**src/rtl/mips_run_dump_pkg.sv**
```systemverilog
// Shared types for the MIPS run/dump controller: FSM state encoding and the
// address tag that marks the optional cycle-count beat.
package mips_run_dump_pkg;

  typedef enum logic [2:0] {
    IDLE,
    RESET_CPU,
    RUN,
    DUMP,
    DONE
  } state_t;

  // Truncated to the address width at the point of use, so any AW gets all ones.
  localparam logic [255:0] CYC_ADDR_TAG = '1;

endpackage

```
**src/rtl/mips_run_watchdog.sv**
```systemverilog
// Run-cycle counter with synchronous clear and count enable; flags the cycle
// in which the count reaches TIMEOUT-1.
module mips_run_watchdog #(
  parameter int TW      = 16,
  parameter int TIMEOUT = 1024
) (
  input  logic          clk,
  input  logic          rst,
  input  logic          clr,
  input  logic          en,
  output logic [TW-1:0] count,
  output logic          expired
);

  // NOTE: sequential state is always written with <= so every flop samples
  // the pre-edge values of its neighbours, whatever the statement order.
  always_ff @(posedge clk) begin
    if (rst || clr) begin
      count <= '0;
    end else if (en) begin
      count <= count + 1'b1;
    end
  end

  assign expired = (count == TW'(TIMEOUT - 1));

endmodule

```
**src/rtl/mips_run_dump_ctrl.sv**
```systemverilog
// Run controller: holds the core in reset, runs it until fin or watchdog, then
// streams a list of data-memory words. MIPS_RUN_DUMP_CYCLES_EN adds a final
// beat carrying run_cycles.
module mips_run_dump_ctrl
  import mips_run_dump_pkg::*;
#(
  parameter int DW         = 32,
  parameter int AW         = 8,
  parameter int DUMP_CNT   = 3,
  parameter int RST_CYCLES = 4,
  parameter int TIMEOUT    = 1024,
  parameter int TW         = 16
) (
  input  logic                   clk,
  input  logic                   rst,
  input  logic                   start,
  input  logic [DUMP_CNT*AW-1:0] dump_addr_list,
  output logic                   cpu_rstn,
  input  logic                   cpu_fin,
  output logic [AW-1:0]          dmem_raddr,
  input  logic [DW-1:0]          dmem_rdata,
  output logic                   dump_valid,
  input  logic                   dump_ready,
  output logic [AW-1:0]          dump_addr,
  output logic [DW-1:0]          dump_data,
  output logic                   dump_last,
  output logic                   busy,
  output logic                   done,
  output logic                   timed_out,
  output logic [TW-1:0]          run_cycles
);

  localparam int IW  = (DUMP_CNT > 1) ? $clog2(DUMP_CNT) : 1;
  localparam int RCW = (RST_CYCLES > 1) ? $clog2(RST_CYCLES) : 1;
  localparam logic [IW-1:0] LAST_IDX = IW'(DUMP_CNT - 1);

`ifdef MIPS_RUN_DUMP_CYCLES_EN
  localparam bit CYC_BEAT_EN = 1'b1;
`else
  localparam bit CYC_BEAT_EN = 1'b0;
`endif

  state_t         state, state_nxt;
  logic [RCW-1:0] rst_cnt;
  logic [IW-1:0]  idx;
  logic           phase_b;    // word for idx is being presented
  logic           first_b;    // first presentation cycle: rdata is live
  logic           cyc_beat;
  logic           fin_armed;  // fin has been seen low since entering RUN
  logic [DW-1:0]  data_q;
  logic [AW-1:0]  entry;
  logic           start_ok, fin_hit, wd_expired, handshake, run_end;

  assign entry     = dump_addr_list[idx*AW +: AW];
  assign start_ok  = start && (state == IDLE || state == DONE);
  assign fin_hit   = (state == RUN) && cpu_fin && fin_armed;
  assign handshake = dump_valid && dump_ready;
  assign run_end   = handshake && (CYC_BEAT_EN ? cyc_beat : (phase_b && idx == LAST_IDX));

  mips_run_watchdog #(
    .TW      (TW),
    .TIMEOUT (TIMEOUT)
  ) u_watchdog (
    .clk     (clk),
    .rst     (rst),
    .clr     (start_ok),
    .en      (state == RUN),
    .count   (run_cycles),
    .expired (wd_expired)
  );

  always_ff @(posedge clk) begin
    if (rst) begin
      state <= IDLE;
    end else begin
      state <= state_nxt;
    end
  end

  // NOTE: every always_comb output gets a default first, so no path leaves a
  // signal unassigned and no latch is inferred.
  always_comb begin
    state_nxt = state;
    case (state)
      IDLE, DONE: if (start)            state_nxt = RESET_CPU;
      RESET_CPU:  if (rst_cnt == '0)    state_nxt = RUN;
      RUN:        if (fin_hit || wd_expired) state_nxt = DUMP;
      DUMP:       if (run_end)          state_nxt = DONE;
      default:                          state_nxt = IDLE;
    endcase
  end

  always_comb begin
    cpu_rstn   = 1'b0;
    busy       = 1'b0;
    done       = 1'b0;
    dmem_raddr = '0;
    dump_valid = 1'b0;
    dump_addr  = '0;
    dump_data  = '0;
    dump_last  = 1'b0;
    case (state)
      RESET_CPU: busy = 1'b1;
      RUN: begin
        busy     = 1'b1;
        cpu_rstn = 1'b1;
      end
      DUMP: begin
        busy     = 1'b1;
        cpu_rstn = 1'b1;
        if (cyc_beat) begin
          dump_valid = 1'b1;
          dump_addr  = AW'(CYC_ADDR_TAG);
          dump_data  = DW'(run_cycles);
          dump_last  = 1'b1;
        end else if (phase_b) begin
          dump_valid = 1'b1;
          dump_addr  = entry;
          dump_data  = first_b ? dmem_rdata : data_q;
          dump_last  = !CYC_BEAT_EN && (idx == LAST_IDX);
        end else begin
          dmem_raddr = entry;
        end
      end
      DONE: begin
        done     = 1'b1;
        cpu_rstn = 1'b1;
      end
      default: ;
    endcase
  end

  always_ff @(posedge clk) begin
    if (rst) begin
      rst_cnt   <= '0;
      idx       <= '0;
      phase_b   <= 1'b0;
      first_b   <= 1'b0;
      cyc_beat  <= 1'b0;
      fin_armed <= 1'b0;
      data_q    <= '0;
      timed_out <= 1'b0;
    end else begin
      fin_armed <= (state == RUN) && (fin_armed || !cpu_fin);

      if (start_ok) begin
        rst_cnt   <= RCW'(RST_CYCLES - 1);
        timed_out <= 1'b0;
      end else if (state == RESET_CPU && rst_cnt != '0) begin
        rst_cnt <= rst_cnt - 1'b1;
      end

      if (state == RUN && wd_expired && !fin_hit) begin
        timed_out <= 1'b1;
      end

      if (state != DUMP) begin
        idx      <= '0;
        phase_b  <= 1'b0;
        first_b  <= 1'b0;
        cyc_beat <= 1'b0;
      end else if (!phase_b && !cyc_beat) begin
        phase_b <= 1'b1;
        first_b <= 1'b1;
      end else begin
        // Freeze the word so the beat stays stable however long ready is low.
        if (first_b) begin
          data_q <= dmem_rdata;
        end
        first_b <= 1'b0;
        if (handshake && phase_b) begin
          phase_b <= 1'b0;
          if (idx == LAST_IDX) begin
            cyc_beat <= CYC_BEAT_EN;
          end else begin
            idx <= idx + 1'b1;
          end
        end
      end
    end
  end

endmodule
```
**config.mk**
```make
export PLATFORM = ihp-sg13g2
export DESIGN_NAME = mips_run_dump_ctrl
export DESIGN_NICKNAME = d
export VERILOG_FILES = /design/src/rtl/mips_run_dump_pkg.sv /design/src/rtl/mips_run_watchdog.sv /design/src/rtl/mips_run_dump_ctrl.sv
export SDC_FILE = /design/constraint.sdc
export NUM_CORES = 1
export LEC_CHECK = 0
export BUFFER_PORTS_ARGS = -buffer_cell sg13g2_buf_2
export CORE_MARGIN = 20
export CORE_UTILIZATION = 39
export DETAILED_ROUTE_END_ITERATION = 10
export PLACE_DENSITY_LB_ADDON = 0.25
export SKIP_CTS_REPAIR_TIMING = 1
export SLEW_MARGIN = 20
export SYNTH_ARGS = -nofsm -noshare
export SYNTH_HDL_FRONTEND = slang
export SYNTH_SLANG_ARGS = --single-unit
```
**constraint.sdc**
```tcl
create_clock -name clk -period 1.45 [get_ports clk]
set_input_delay 0.145 -clock clk [delete_from_list [all_inputs] [get_ports clk]]
set_output_delay 0.145 -clock clk [all_outputs]
set_load 0.05 [all_outputs]
```
==> results summary <==
The run finished, with violations left. The final reports fail on max-fanout violations. The remaining design rule violation count is 0. The mapped netlist covers approximately 0.0062 mm2. In the routed layout, each cell is associated on average with a via count of about 5.1. The routed layout has 3587 vias. A synthesized cell averages 14.3 um2. The biggest area contributor in the post-synthesis netlist is sg13g2_dfrbpq_1. In the post-synthesis netlist, the biggest area contributors are sg13g2_dfrbpq_1, sg13g2_a21oi_1, sg13g2_nand2_1, sg13g2_nor2_1, sg13g2_nor2b_1. Counting cells, the worst reg-to-reg path comes to 10.

The total count of hold-check failures in the final report is 0. Counting instances, the worst hold path has a depth of 3. The arrival time reported for the critical path endpoint came out at roughly 1.3 ns.

The required time at the worst-slack endpoint came out at 1.31 ns. The worst register-to-register path ends at data_q[27]$_SDFFE_PP0P_. The sequential cell area fraction in the yosys report came out at 46.5%.

The maximum clock rate is roughly 0.7 GHz. The total number of placement rows is 32. The longest clock path from root to sink contains 2 buffers. The number of placed instances, taps included, is 649. The worst max-slew margin expressed relative to the limit is slightly below 90%. After synthesis, the largest area contributor takes up 46.5% of total cell area. The number of iterations in the first detailed-routing pass came out at 4.

The layout filler cell count is 778. The first global-routing pass estimated 22200 um of wire. For the finished layout, the period the worst path requires is 1.43 ns. Synthesis produced 434 cells. Of all nets on the critical path, the largest fanout is 8. In this run the critical register-to-register path is launched from state[2]$_SDFFE_PP0P_. The clock-pin slew of the registers on the worst-case setup and hold paths is 0.03 ns. The max-fanout violation count came out at 1.

The cell sitting at the root of the clock tree is a sg13g2_buf_4. The initial utilization of the core area, before any placement, comes to 40.9%. The H-tree level count came out at 4.

The final non-filler cell total is around 700. The number of antenna diodes in the final layout is 0. The finished cells cover 0.00982 mm2. The total negative slack for setup checks came out at 0 ns. From synthesis to final layout, the design area changed by 57.8%. The worst hold path terminates at data_q[7]$_SDFFE_PP0P_.

Hold is met by 0.00133 ns. Setup repair after global routing could not meet its margin everywhere. The final period utilization came out at between 90 and 100%. The average wire per cell in the routed design came out at 22.5 um. The number of distinct library cells after synthesis is 31. The leakage power is 415 nW.

The setup path with the least slack is of type reg -> out. The via count of the first global-routing pass came out at 3520. In this run the remaining antenna-violating nets after routing total 0.

The global placer's final weighted congestion came out at 0.554. Setup violations remaining at the end of the flow were counted as 0. In this run the worst hold path is classified as in -> reg. The sequential cells in the finished layout cover a total of 0.00289 mm2. The maximum number of pins on one net before global-route repair is 17.

The DRC marker count from the first detailed-route iteration came out at 183. The initial antenna violation count was 0. The core region is approximately 0.015 mm2. The cell area after placement is 0.00803 mm2. The ratio of cells with drive above 1 in the final layout is a little under 30%.

IR analysis of the VDD net gives a maximum drop of 23.5 mV. The final-stage net count came out at ~760. The start point of the worst min-delay path is dmem_rdata[7]. The total of flip-flops plus latches after synthesis came out at 59.

The total number of yosys warnings came out at 1. The floorplan die area is about 0.028 mm2. The TritonCTS clock tree is built. The worst setup path is launched from a flip-flop. The clock net in this run drives a total of 59 sinks.

After legalization and detailed placement, the total HPWL measured about 12000 um. The maximum clock skew at final layout is around 0.0043 ns. The max-capacitance violation count came out at 0. The floorplan step set the die width to 166 um.

Summed over all layers, the global routing overflow is 0. The routed design has 15900 um of wire. The max-slew violation count came out at 0. The y dimension of the die is 166 um. The worst setup path is captured at an output port. The number of well taps is 0.

The latest clock arrival within the worst-skew pair is 0.33 ns. Pin placement for this block handled 131 I/O pins. The total routing usage reported by global routing is under 10%. The power density normalized to cell area came out at approximately 430 mW/mm2. The most used flip-flop cell after synthesis is sg13g2_dfrbpq_1. The reg2reg setup slack came out at about 0.12 ns. The worst-margin pin slew is 0.333 ns. The CTS buffer count came out at 17. The multi-input logic area came out at between 0.003 and 0.004 mm2. The count of buffers from port buffering is 130.
-- area by class of cell --
type                       count  area share [%]
clock buffer                  17            3.99
tie                           59            4.36
inverter                       6           0.351
timing repair buffer         218            28.9
multi-input combinational    341            32.7
sequential                    59            29.4
clock inverter                 5           0.277
-- kinds of logic (layout without fill, tap and decap cells) --
| group | Yosys count | in the layout | synth area share, % |
|---|---|---|---|
| other | 1 | 59 | 0.117 |
| XOR/XNOR | 16 | 16 | 3.73 |
| multiplexers | 10 | 10 | 2.92 |
| AO/OA/AOI/OAI | 88 | 88 | 13.4 |
| flip-flops | 59 | 59 | 46.5 |
| AND/OR/NAND/NOR | 227 | 227 | 29.4 |
| buffers and inverters | 33 | 246 | 3.97 |
-- where the power goes --
group	switching [mW]	total [mW]	internal [mW]
clock network	0.473	1.31	0.839
logic	0.357	0.619	0.262
registers	0.0230	2.29	2.27
total	0.853	4.22	3.37
-- critical path, stage by stage, from the launching register on --
cell	delay, ns
sg13g2_dfrbpq_1	0.18
sg13g2_nand2b_2	0.12
sg13g2_nor2_2	0.12
sg13g2_nand2_2	0.10
sg13g2_buf_8	0.10
sg13g2_buf_16	0.08
sg13g2_buf_16	0.08
sg13g2_nor2_2	0.08
sg13g2_buf_8	0.11
-- layer usage --
layer	GRT usage (%)	routed length, um	up-vias
Metal3	10.4	5990	75
Metal2	18.4	9460	1548
Metal1	-	-	1964
Metal5	0	0	-
Metal4	0	409	0
-- flip-flops by register name, summed over array words and instances, names as in the netlist --
signal            flops
first_b               1
phase_b               1
timed_out             1
fin_armed             1
idx                   2
u_watchdog.count     16
state                 3
rst_cnt               2
data_q               32
-- metrics by stage --
step / worst slack [ns] / power (mW) / util (%)
4_1_cts: -0.245 / 4.16 / 55.6
3_5_place_dp: 0.111 / 2.83 / 52.8
6_report: 0.0201 / 4.22 / 64.5
2_1_floorplan: 0.116 / 2.66 / -
5_1_grt: -0.0838 / 4.38 / 64.5
3_3_place_gp: 0.160 / 2.82 / 52.8
-- worst max path at each step --
stage	from	to
2_1_floorplan	u_watchdog.count[0]$_SDFFE_PP0P_	u_watchdog.count[15]$_SDFFE_PP0P_
3_3_place_gp	state[2]$_SDFFE_PP0P_	data_q[31]$_SDFFE_PP0P_
3_5_place_dp	state[2]$_SDFFE_PP0P_	dump_data[23]
4_1_cts	state[2]$_SDFFE_PP0P_	dump_data[23]
5_1_grt	state[2]$_SDFFE_PP0P_	dump_data[22]
6_report	state[2]$_SDFFE_PP0P_	dump_data[22]
-- Yosys cell counts (9+ instances only) --
master,instances
sg13g2_dfrbpq_1,59
sg13g2_mux2_1,10
sg13g2_nor2b_1,36
sg13g2_buf_1,21
sg13g2_nand3_1,9
sg13g2_a22oi_1,11
sg13g2_nand2_1,77
sg13g2_a21oi_1,71
sg13g2_nor2_1,75
sg13g2_and2_1,9
sg13g2_xor2_1,13
-- cell usage in the layout, fill, tap and decap left out --
master,instances
sg13g2_nand2b_2,2
sg13g2_nor4_1,1
sg13g2_buf_8,58
sg13g2_nand4_1,3
sg13g2_nor4_2,1
sg13g2_buf_1,38
sg13g2_a21oi_1,71
sg13g2_inv_1,10
sg13g2_nand2_1,76
sg13g2_and2_1,9
sg13g2_nor2b_1,36
sg13g2_dfrbpq_1,59
sg13g2_nor2_2,36
sg13g2_nand2_2,1
sg13g2_dlygate4sd3_1,29
sg13g2_or4_1,2
sg13g2_or2_1,2
sg13g2_a22oi_1,11
sg13g2_o21ai_1,3
sg13g2_or3_1,1
sg13g2_nor3_1,5
sg13g2_xor2_1,13
sg13g2_tiehi,59
sg13g2_mux2_1,10
sg13g2_and4_1,1
sg13g2_nor2_1,40
sg13g2_inv_2,1
sg13g2_buf_2,101
sg13g2_xnor2_1,3
sg13g2_a221oi_1,1
sg13g2_nand3_1,9
sg13g2_a21o_1,2
sg13g2_nand2b_1,2
sg13g2_buf_4,7
sg13g2_buf_16,2
Power figures use the tool's default switching activity.
